<file path="config.mk">
export PLATFORM = ihp-sg13g2
export DESIGN_NAME = fnd_scan_driver
export DESIGN_NICKNAME = d
export VERILOG_FILES = /design/src/rtl/fnd_scan_driver.sv
export SDC_FILE = /design/constraint.sdc
export NUM_CORES = 1
export LEC_CHECK = 0
export ABC_AREA = 1
export BUFFER_PORTS_ARGS = -buffer_cell sg13g2_buf_2
export CAP_MARGIN = 15
export CORE_MARGIN = 24
export CORE_UTILIZATION = 37
export DETAILED_ROUTE_END_ITERATION = 10
export PLACE_DENSITY = 0.67
export SLEW_MARGIN = 10
export SYNTH_ARGS = -nofsm -noshare
export SYNTH_HDL_FRONTEND = slang
export SYNTH_SLANG_ARGS = --single-unit
</file>
<file path="constraint.sdc">
create_clock -name i_clk -period 3.15 [get_ports i_clk]
set_input_delay 0.315 -clock i_clk [delete_from_list [all_inputs] [get_ports i_clk]]
set_output_delay 0.315 -clock i_clk [all_outputs]
set_load 0.02 [all_outputs]
</file>
<file path="src/rtl/fnd_scan_driver.sv">
// fnd_scan_driver: four-digit multiplexed 7-segment scanner with blanking and a double-buffered value
module fnd_scan_driver #(
    parameter int P_CLK_DIV = 100000,
    parameter int P_BLANK   = 1000
) (
    input  logic        i_clk,
    input  logic        i_reset,
    input  logic [15:0] i_value,
    input  logic [3:0]  i_dp,
    input  logic        i_load,
    input  logic        i_on,
    output logic [3:0]  o_com,
    output logic [7:0]  o_seg,
    output logic [1:0]  o_digit
);
    localparam int W = $clog2(P_CLK_DIV);
    localparam logic [W-1:0] C_TC = W'(P_CLK_DIV - 1);
    // active-low {g..a} patterns, entry 15 first
    localparam logic [15:0][6:0] C_HEX = {
        7'h0E, 7'h06, 7'h21, 7'h46, 7'h03, 7'h08, 7'h10, 7'h00,
        7'h78, 7'h02, 7'h12, 7'h19, 7'h30, 7'h24, 7'h79, 7'h40
    };

    logic [W-1:0]       r_pre;
    logic [1:0]         r_idx;
    logic [15:0]        r_act_val;
    logic [15:0]        r_pend_val;
    logic [3:0]         r_act_dp;
    logic [3:0]         r_pend_dp;
    logic               r_pend_vld;
    logic               w_tc;
    logic               w_frame;
    logic               w_blank;
    logic signed [31:0] w_pre_s;
    logic [3:0]         w_nib;

    assign w_tc    = r_pre == C_TC;
    assign w_frame = w_tc && (r_idx == 2'd3);
    // signed compare keeps P_BLANK = 0 a plain never-blank case
    assign w_pre_s = 32'(r_pre);
    assign w_blank = w_pre_s < P_BLANK;
    assign w_nib   = r_act_val[{r_idx, 2'b00} +: 4];

    // slot prescaler and digit index; both held at zero while the display is off
    always_ff @(posedge i_clk or posedge i_reset) begin
        if (i_reset) begin
            r_pre <= '0;
            r_idx <= '0;
        end else if (!i_on) begin
            r_pre <= '0;
            r_idx <= '0;
        end else if (w_tc) begin
            r_pre <= '0;
            r_idx <= r_idx + 2'd1;
        end else begin
            r_pre <= r_pre + 1'b1;
        end
    end

    // pending/active buffers: swap only at a frame boundary so a frame never tears
    always_ff @(posedge i_clk or posedge i_reset) begin
        if (i_reset) begin
            r_act_val  <= '0;
            r_act_dp   <= '0;
            r_pend_val <= '0;
            r_pend_dp  <= '0;
            r_pend_vld <= 1'b0;
        end else if (i_load && w_frame) begin
            r_act_val  <= i_value;
            r_act_dp   <= i_dp;
            r_pend_vld <= 1'b0;
        end else if (i_load) begin
            r_pend_val <= i_value;
            r_pend_dp  <= i_dp;
            r_pend_vld <= 1'b1;
        end else if (w_frame && r_pend_vld) begin
            r_act_val  <= r_pend_val;
            r_act_dp   <= r_pend_dp;
            r_pend_vld <= 1'b0;
        end
    end

    // registered drive: commons blank at slot start, segments always follow the current digit
    always_ff @(posedge i_clk or posedge i_reset) begin
        if (i_reset) begin
            o_com   <= 4'hF;
            o_seg   <= 8'hFF;
            o_digit <= 2'd0;
        end else begin
            o_com   <= (i_on && !w_blank) ? ~(4'b0001 << r_idx) : 4'hF;
            o_seg   <= i_on ? {~r_act_dp[r_idx], C_HEX[w_nib]} : 8'hFF;
            o_digit <= i_on ? r_idx : 2'd0;
        end
    end
endmodule
</file>
==> results.yml, run 1 <==
worst_setup_path:
  crit_required_ns: 3.36
  reg2reg_from: "r_pre[0]"
  critPathLaunch: "r_pre[0]"
  crit_end: "r_pend_val[2]"
  worstSetupPathType: "reg2reg"
  worstPathArrival_ns: 2.11
  cp-end-kind: "flop"
  reg2reg_depth: 13
  rrSetupSlack_ns: 1.25
  path_max_fanout: 8
  start_kind: "flop"
  r2r-end: "r_pend_val[2]"
timing:
  min_period_over_period: 0.604
  min_period_ns: 1.90
  clock.fmax_mhz: 526
  setup_viol: 0
  worst_pin_slew_ns: 0.463
  drv_fanout: 1
  drv_slew: 0
  rsz0062_at_grt: "no"
  skew_ns: 0.00523
  worst_slack_ns: 1.25
  slew-limit-headroom: 0.815
  fin_tns_setup_ns: 0
  hold_viol_final: 0
logic_synthesis:
  seq_area_frac_synth: 0.579
  synthesis.nets: 426
  synth_area_leader_cell: "dfrbpq_1"
  synth-simple-area-share: 0.159
  synth_comb_area_leader: "compound AO/OA/AOI/OAI gates"
  ys_types: 25
  synthTopCellsByArea: "dfrbpq_1, o21ai_1, inv_1"
  yosys_warnings: 1
  synthCells: 402
  yosys.area_share.xor_xnor: 0
  avgSynthCellArea_um2: 15.6
  synth_seq_cells: 74
  syn-cell-area_um2: 6260
  synth_mux_area_frac: 0
  synth_top_area_frac: 0.579
  synth-compound-area-share: 0.161
run:
  max_cap_viol_count: 0
drt:
  ant_nets: 0
  drt-metal2-wl_um: 5470
  dr.first_iter.drc_count: 122
  drt_pass1_iterations: 4
  drc: 0
  dr_wl_metal3_um: 4810
  vias_per_cell: 5.81
  wl_per_cell_um: 22.1
  routed_wirelength_um: 10500
  wl_metal4_um: 227
  vias: 2755
placed_design:
  dp_cells: 451
  preCtsSetupSlack_ns: 1.28
  dpl.hpwl_um: 8180
  portBuffers: 37
  routabilityCongestion: 0.514
power:
  powerDensity_nw_per_um2: 278
  p_leak_uw: 0.601
  irDropWorstVdd_mv: 2.14
  p_clk_frac: 0.323
  p_seq_frac: 0.646
  p_comb_frac: 0.031
  switching_share: 0.149
  p_switching_uw: 293
  power.internal_uw: 1670
cts:
  cts_root_buffer: "buf_4"
  clkLatencyLatePin_ns: 0.34
  clkSlewWorstSetupHoldPaths_ns: 0.03
  cts_setup_buffers: 0
  htreeDepth: 4
  hold_buffers: 0
  cts_resized: 0
  cts_buffers: 17
  cts_tree: "done"
  cts_buffer_depth: 2
  cts_sinks: 74
floorplan:
  fp.coreArea_um2: 16200
  die_area_um2: 31700
  start_util: 0.387
  taps: 0
  ios: 38
  rows: 33
  die_x_um: 178
  die_h_um: 178
grt:
  grt_max_degree: 17
  grt_pass1_vias: 2819
  antenna_found_initial: 0
  gr-usage-all-layers: 0.0478
  grt.overflow.total: 0
  grt_pass1_wl_um: 16900
layout:
  drive_gt1_frac: 0.135
  nFillCells: 999
  area_growth_pct: 12.8
  fin_nets: 494
  insertedDiodeCount: 0
  layout_commonest_cell: "inv_1"
  final_cell_mix: "inv_1, dfrbpq_1, o21ai_1"
  final_cell_count_no_fill: 474
worst_hold_path:
  hp-class: "in2reg"
status:
  violations: "max-fanout violations"
  status: "finished with violations"
## power groups by stage
stage / sequential (uW) / clock [uW] / combinational (uW)
after detailed placement: 1280 / 0 / 62.0
after global placement: 1280 / 0 / 60.8
final: 1270 / 633 / 61.5
after floorplan: 1280 / 0 / 36.4
after CTS: 1270 / 645 / 62.5
after global routing: 1270 / 680 / 70.3
## metrics by stage
| stage | power, uW | utilization | hold WS (ns) | cell area, um^2 |
|---|---|---|---|---|
| 2_1_floorplan | 1310 | - | 0.258 | 6260 |
| 3_3_place_gp | 1340 | 0.410 | 0.269 | 6640 |
| 3_5_place_dp | 1340 | 0.410 | 0.272 | 6640 |
| 4_1_cts | 1970 | 0.437 | 0.157 | 7060 |
| 5_1_grt | 2020 | 0.437 | 0.140 | 7060 |
| 6_report | 1960 | 0.437 | 0.167 | 7060 |
## logic make-up after synthesis
logic type,Yosys count
compound gates,108
simple gates,119
flops,74
buf+inv,101
## registers in the layout, summed over array words and instances (netlist names)
signal,count
r_pre,17
r_act_val,16
r_pend_val,16
o_seg,8
o_com,4
r_act_dp,4
r_pend_dp,4
o_digit,2
r_idx,2
r_pend_vld,1
## worst max-delay path: stages, from the launching register on
cell and delay [ns]:
dfrbpq_1 0.20, nand2_2 0.07, nor3_2 0.15, nand2_2 0.10, inv_2 0.05, nand4_1 0.23, nor2_2 0.15, inv_1 0.09
nand2_2 0.08, buf_1 0.18, buf_1 0.18, buf_1 0.18, nand2_1 0.08, o21ai_1 0.05
## worst min path at each step
stage                     slack (ns)  startpoint  cells past startpoint             to
after detailed placement        0.27    r_pre[0]                      1       r_pre[0]
after global routing            0.14  i_value[6]                      3  r_pend_val[6]
after CTS                       0.16     i_dp[2]                      3   r_pend_dp[2]
after global placement          0.27    r_pre[0]                      1       r_pre[0]
final                           0.17     i_dp[2]                      3   r_pend_dp[2]
after floorplan                 0.26    r_pre[0]                      1       r_pre[0]
## cells in the mapped netlist
library cell and count:
a21o_1 2, a21oi_1 27, a221oi_1 3, a22oi_1 4, and2_1 1, and3_1 1, buf_1 6, buf_2 8
buf_8 2, dfrbpq_1 74, inv_1 84, inv_2 1, nand2_1 39, nand2_2 3, nand2b_2 1, nand3_1 3
nand4_1 3, nor2_1 35, nor2_2 1, nor2b_1 5, nor2b_2 1, nor3_1 21, nor3_2 3, nor4_1 2
o21ai_1 72
## final cells by class
cell class / instances / area, um^2 / area share
repair buffers: 65 / 539 / 0.0763
multi-input cells: 227 / 2010 / 0.284
clock buffers: 17 / 392 / 0.0555
clock inverters: 6 / 32.7 / 0.00463
inverters: 85 / 464 / 0.0658
flip-flops and latches: 74 / 3630 / 0.513
## layer usage
| layer | GRT usage | vias to the layer above | part of all wire |
|---|---|---|---|
| Metal3 | 0.0752 | 56 | 0.46 |
| Metal2 | 0.121 | 1207 | 0.52 |
| Metal5 | 0 | - | 0 |
| Metal4 | 0 | 0 | 0.022 |
| Metal1 | - | 1492 | - |
Note: power is estimated with default switching activity, not from simulation.
==> run 2, diff against run 1 <==
Clock period 3.15 ns to 1.9 ns, I/O delays scaled along.
==> run 2 against run 1 <==
- the flow still finishes with violations (max-fanout violations)
- sequential power rose by 65%
- first-iteration DRC count rose by 9.8%
- sequential share of layout area fell by 0.29 points
- non-clock buffer count rose by 3
- cell count rose by 0.63%
- die area did not move
- critical endpoint is now r_pre[16]
- largest power group unchanged
==> results.yml, run 2 (same netlist as run 1, synthesis figures left out) <==
cts:
  cts_tree: "done"
  cts_resized: 0
  cts_setup_buffers: 0
  htreeDepth: 4
  clkLatencyLatePin_ns: 0.34
  cts_buffer_depth: 2
  cts_buffers: 17
  hold_buffers: 0
  cts_root_buffer: "buf_4"
  clkSlewWorstSetupHoldPaths_ns: 0.03
  cts_sinks: 74
worst_setup_path:
  cp-end-kind: "flop"
  start_kind: "flop"
  worstPathArrival_ns: 1.75
  path_max_fanout: 4
  crit_family: "simple AND/OR/NAND/NOR gates"
  crit_slowest_cell: "nand4_1"
  reg2reg_from: "r_pre[0]"
  r2r-end: "r_pre[16]"
  worstPathBufferInverterCount: 0
  critical_path.cell_chain: "nand2_2 -> nor3_2 -> nand4_1 -> nor3_2 -> nand3_1 -> nor3_2 -> nand3_1 -> a21oi_1"
  cpMostUsedCell: "nor3_2"
  crit_required_ns: 2.10
  worstSetupPathType: "reg2reg"
  cpPeakStageDelay_ns: 0.25
  rrSetupSlack_ns: 0.35
  reg2reg_depth: 8
drt:
  routed_wirelength_um: 10800
  vias: 2798
  wl_per_cell_um: 22.7
  ant_nets: 0
  dr.first_iter.drc_count: 134
  vias_per_cell: 5.87
  drt_pass1_iterations: 4
  drc: 0
worst_hold_path:
  hp-class: "in2reg"
  holdPathEnd: "r_pend_dp[1]"
  min_path_cells: 3
  hp-start: "i_dp[1]"
power:
  p_comb_frac: 0.032
  powerDensity_nw_per_um2: 459
  p_switching_uw: 491
  p_clk_frac: 0.324
  power.internal_uw: 2760
  power.total_uw: 3260
  switching_share: 0.151
  irDropWorstVdd_mv: 9.55
  p_leak_uw: 0.595
  p_seq_frac: 0.644
timing:
  setup_viol: 0
  skew_ns: 0.00987
  drv_slew: 0
  worst_pin_slew_ns: 0.494
  fin_tns_setup_ns: 0
  slew-limit-headroom: 0.803
  min_period_ns: 1.55
  rsz0062_at_grt: "no"
  drv_fanout: 1
  clock.fmax_mhz: 646
  min_period_over_period: 0.815
  hold_viol_final: 0
floorplan:
  die_x_um: 178
  die_area_um2: 31700
  fp.coreArea_um2: 16200
  start_util: 0.387
  ios: 38
  die_h_um: 178
  taps: 0
  rows: 33
layout:
  largest_reg_flops: 17
  drive_gt1_frac: 0.143
  nFillCells: 1011
  insertedDiodeCount: 0
  reg.largest.list: "r_pre (17), r_act_val (16), r_pend_val (16)"
  fin_nets: 497
  layout_commonest_cell: "inv_1"
  area_growth_pct: 13.4
  final_cell_mix: "inv_1, dfrbpq_1, o21ai_1"
  largest-register: "r_pre"
placed_design:
  portBuffers: 37
  routabilityCongestion: 0.513
  dpl.hpwl_um: 8480
status:
  violations: "max-fanout violations"
  status: "finished with violations"
grt:
  grt_max_degree: 17
  grt_pass1_wl_um: 17800
  gr-usage-all-layers: 0.0498
  antenna_found_initial: 0
  grt.overflow.total: 0
  grt_pass1_vias: 2946
run:
  max_cap_viol_count: 0
[run 2: cell count changes in the layout (fill, tap and decap cells not counted)]
cell   previous run  this run
buf_1            28        27
buf_4             1         3
buf_2            37        39
[run 2: final cells by class]
cell class | count | area (um^2) | area share
sequential | 74 | 3630 | 0.511
multi-input combinational | 227 | 2010 | 0.283
timing repair buffer | 68 | 579 | 0.0815
inverter | 85 | 464 | 0.0654
clock buffer | 17 | 392 | 0.0552
clock inverter | 6 | 32.7 | 0.00460
[run 2: worst max path at each step]
| stage | slack [ns] | cells after the start | start | endpoint |
|---|---|---|---|---|
| 2_1_floorplan | 0.21 | 1 | i_reset | o_com[0] |
| 3_3_place_gp | 0.37 | 11 | r_pre[0] | r_act_val[13] |
| 3_5_place_dp | 0.36 | 8 | r_pre[0] | r_pre[16] |
| 4_1_cts | 0.34 | 8 | r_pre[0] | r_pre[16] |
| 5_1_grt | 0.17 | 11 | r_pre[0] | r_act_dp[3] |
| 6_report | 0.35 | 8 | r_pre[0] | r_pre[16] |
[run 2: worst min-delay path, stage by stage]
cell and delay (ns):
buf_2 0.06, inv_1 0.04, o21ai_1 0.06
[run 2: stage by stage]
stage               cell area [um^2]   util  setup slack, ns  hold slack, ns  cells
global placement                6680  0.413            0.367           0.270    454
finish                          7100  0.439            0.352          0.0459    477
CTS                             7100  0.439            0.337          0.0252    477
floorplan                       6260      -            0.214           0.258    402
detailed placement              6680  0.413            0.360           0.280    454
global route                    7100  0.439            0.174          0.0109    477
[run 2: routing by layer]
layer,GRT usage,routed length (um),up-vias,part of all wire
Metal4,0,156,0,0.014
Metal5,0,0,-,0
Metal1,-,-,1495,-
Metal3,0.0831,4990,34,0.46
Metal2,0.120,5680,1269,0.52
[run 2: power by group through the flow]
| stage | Sequential [uW] | Combinational (uW) | Clock (uW) |
|---|---|---|---|
| 3_5_place_dp | 2120 | 106 | 0 |
| 3_3_place_gp | 2120 | 103 | 0 |
| 4_1_cts | 2100 | 106 | 1080 |
| 5_1_grt | 2100 | 120 | 1150 |
| 2_1_floorplan | 2120 | 60.3 | 0 |
| 6_report | 2100 | 104 | 1050 |
==> run 3, diff against run 2 <==
Settings changed: PLACE_DENSITY 0.67 to 0.69.
Clock period 1.9 ns to 1.4 ns, I/O delays scaled along.
==> run 3 against run 2 <==
- the run still ends with max-fanout violations unresolved
- register-to-register slack lost 0.34 ns
- wire length grew 1.3%
- largest power group unchanged
- non-clock buffer count grew 36
- critical endpoint is now r_act_val[6]
- critical path type unchanged
==> results.yml, run 3 (same netlist as run 1, synthesis figures left out) <==
power:
  p_seq_frac: 0.639
  p_clk_frac: 0.321
  powerDensity_nw_per_um2: 582
  p_comb_frac: 0.041
  irDropWorstVdd_mv: 6.58
  switching_share: 0.152
  p_leak_uw: 0.570
  p_switching_uw: 680
  power.internal_uw: 3790
grt:
  gr-usage-all-layers: 0.0497
  grt_pass1_vias: 3025
  grt.overflow.total: 0
  grt_max_degree: 17
  antenna_found_initial: 0
  grt_pass1_wl_um: 17900
drt:
  wl_per_cell_um: 21.4
  drc: 0
  vias_per_cell: 5.68
  drt_pass1_iterations: 4
  routed_wirelength_um: 11000
  drt-metal2-wl_um: 5740
  wl_metal4_um: 205
  dr_wl_metal3_um: 5030
  dr.first_iter.drc_count: 131
  vias: 2915
  ant_nets: 0
worst_setup_path:
  cp-end-kind: "flop"
  reg2reg_from: "r_pre[0]"
  rrSetupSlack_ns: 0.01
  crit_required_ns: 1.61
  reg2reg_depth: 11
  crit_end: "r_act_val[6]"
  path_max_fanout: 8
  r2r-end: "r_act_val[6]"
  worstPathArrival_ns: 1.60
  critPathLaunch: "r_pre[0]"
  worstSetupPathType: "reg2reg"
  start_kind: "flop"
layout:
  insertedDiodeCount: 0
  fin_nets: 533
  fin_area_um2: 7680
  largest-register: "r_pre"
  reg.largest.list: "r_pre (17), r_act_val (16), r_pend_val (16)"
  largest_reg_flops: 17
  final_cell_count_no_fill: 513
  drive_gt1_frac: 0.191
  layout_commonest_cell: "inv_1"
  area_growth_pct: 22.7
  final_cell_mix: "inv_1, o21ai_1, dfrbpq_1"
placed_design:
  routabilityCongestion: 0.516
  dp_cells: 468
  portBuffers: 37
  dpl.hpwl_um: 8530
  dpl-instance-area_um2: 6900
timing:
  rsz0062_at_grt: "yes"
  setup_viol: 0
  min_period_over_period: 0.992
  hold_viol_final: 0
  skew_ns: 0.00610
  slew-limit-headroom: 0.908
  clock.fmax_mhz: 720
  min_period_ns: 1.39
  worst_pin_slew_ns: 0.231
  drv_slew: 0
  drv_fanout: 1
run:
  max_cap_viol_count: 0
cts:
  cts_root_buffer: "buf_4"
  cts_tree: "done"
  cts_buffers: 17
  htreeDepth: 4
  clkSlewWorstSetupHoldPaths_ns: 0.04
  clkLatencyLatePin_ns: 0.33
  cts_buffer_depth: 2
  cts_sinks: 74
floorplan:
  ios: 38
  start_util: 0.387
  die_area_um2: 31700
  fp.coreArea_um2: 16200
  die_x_um: 178
  taps: 0
  die_h_um: 178
  rows: 33
status:
  violations: "max-fanout violations"
  status: "finished with violations"
worst_hold_path:
  hp-class: "in2reg"
## run 3: changes by cell type in the layout (fill, tap and decap cells not counted), moves of 2 or more
cell / delta
inv_1: -3
buf_1: +12
nand2_2: +8
dfrbpq_1: -4
inv_2: +3
buf_8: +9
buf_2: +6
nand2_1: -8
buf_4: -2
dfrbpq_2: +4
dlygate4sd3_1: +10
## run 3: repair_timing
action	4_1_cts	5_1_grt
hold buffers	8	2
setup buffers	4	8
endpoints found under the setup margin	6	51
hold endpoints to repair	8	2
gates cloned	0	0
gates resized for setup	0	26
pin swaps	3	7
## run 3: metal layers
layer   track usage  vias to the layer above  share of wire
Metal2        0.119                     1294           0.52
Metal1            -                     1570              -
Metal5            0                        -              0
Metal4            0                        0          0.019
Metal3       0.0833                       51           0.46
## run 3: power by group through the flow
stage / Clock [uW] / Sequential (uW) / Combinational [uW]
5_1_grt: 1540 / 2850 / 203
3_5_place_dp: 0 / 2870 / 155
6_report: 1430 / 2850 / 182
2_1_floorplan: 0 / 2870 / 82.0
3_3_place_gp: 0 / 2870 / 149
4_1_cts: 1450 / 2850 / 168
## run 3: how the worst min path moves through the flow
| stage | slack [ns] | depth (start not counted) | start | endpoint |
|---|---|---|---|---|
| floorplan | 0.26 | 1 | r_pre[0] | r_pre[0] |
| global placement | 0.27 | 1 | r_pre[0] | r_pre[0] |
| detailed placement | 0.28 | 1 | r_pre[0] | r_pre[0] |
| CTS | 0.0007 | 3 | i_value[10] | r_pend_val[10] |
| global route | 0.0009 | 2 | i_reset | r_pre[13] |
| finish | 0.01 | 3 | i_dp[2] | r_pend_dp[2] |
## run 3: through the flow
step	util	worst slack, ns	setup TNS, ns	total power (uW)	hold slack, ns
6_report	0.475	0.0109	0	4470	0.0145
5_1_grt	0.475	-0.107	-2.34	4600	0.000850
4_1_cts	0.463	0.00108	0	4470	0.000664
3_5_place_dp	0.427	0.0124	0	3030	0.277
3_3_place_gp	0.427	0.0511	0	3020	0.270
2_1_floorplan	-	0.116	0	2950	0.258
## run 3: cell type report
type | count | area (um^2)
Clock inverter | 6 | 32.7
Sequential cell | 74 | 3630
Multi-Input combinational cell | 227 | 2040
Timing Repair Buffer | 104 | 1110
Fill cell | 992 | 8490
Inverter | 85 | 470
Clock buffer | 17 | 392
## run 3: critical path, stage by stage (launching register included)
cell and delay [ns]:
dfrbpq_2 0.19, nand2_2 0.07, nor3_2 0.12, nand2_2 0.07, inv_2 0.03, nand4_1 0.15
nor2_2 0.16, inv_2 0.07, nor2b_2 0.13, buf_8 0.12, o21ai_1 0.10, o21ai_1 0.05
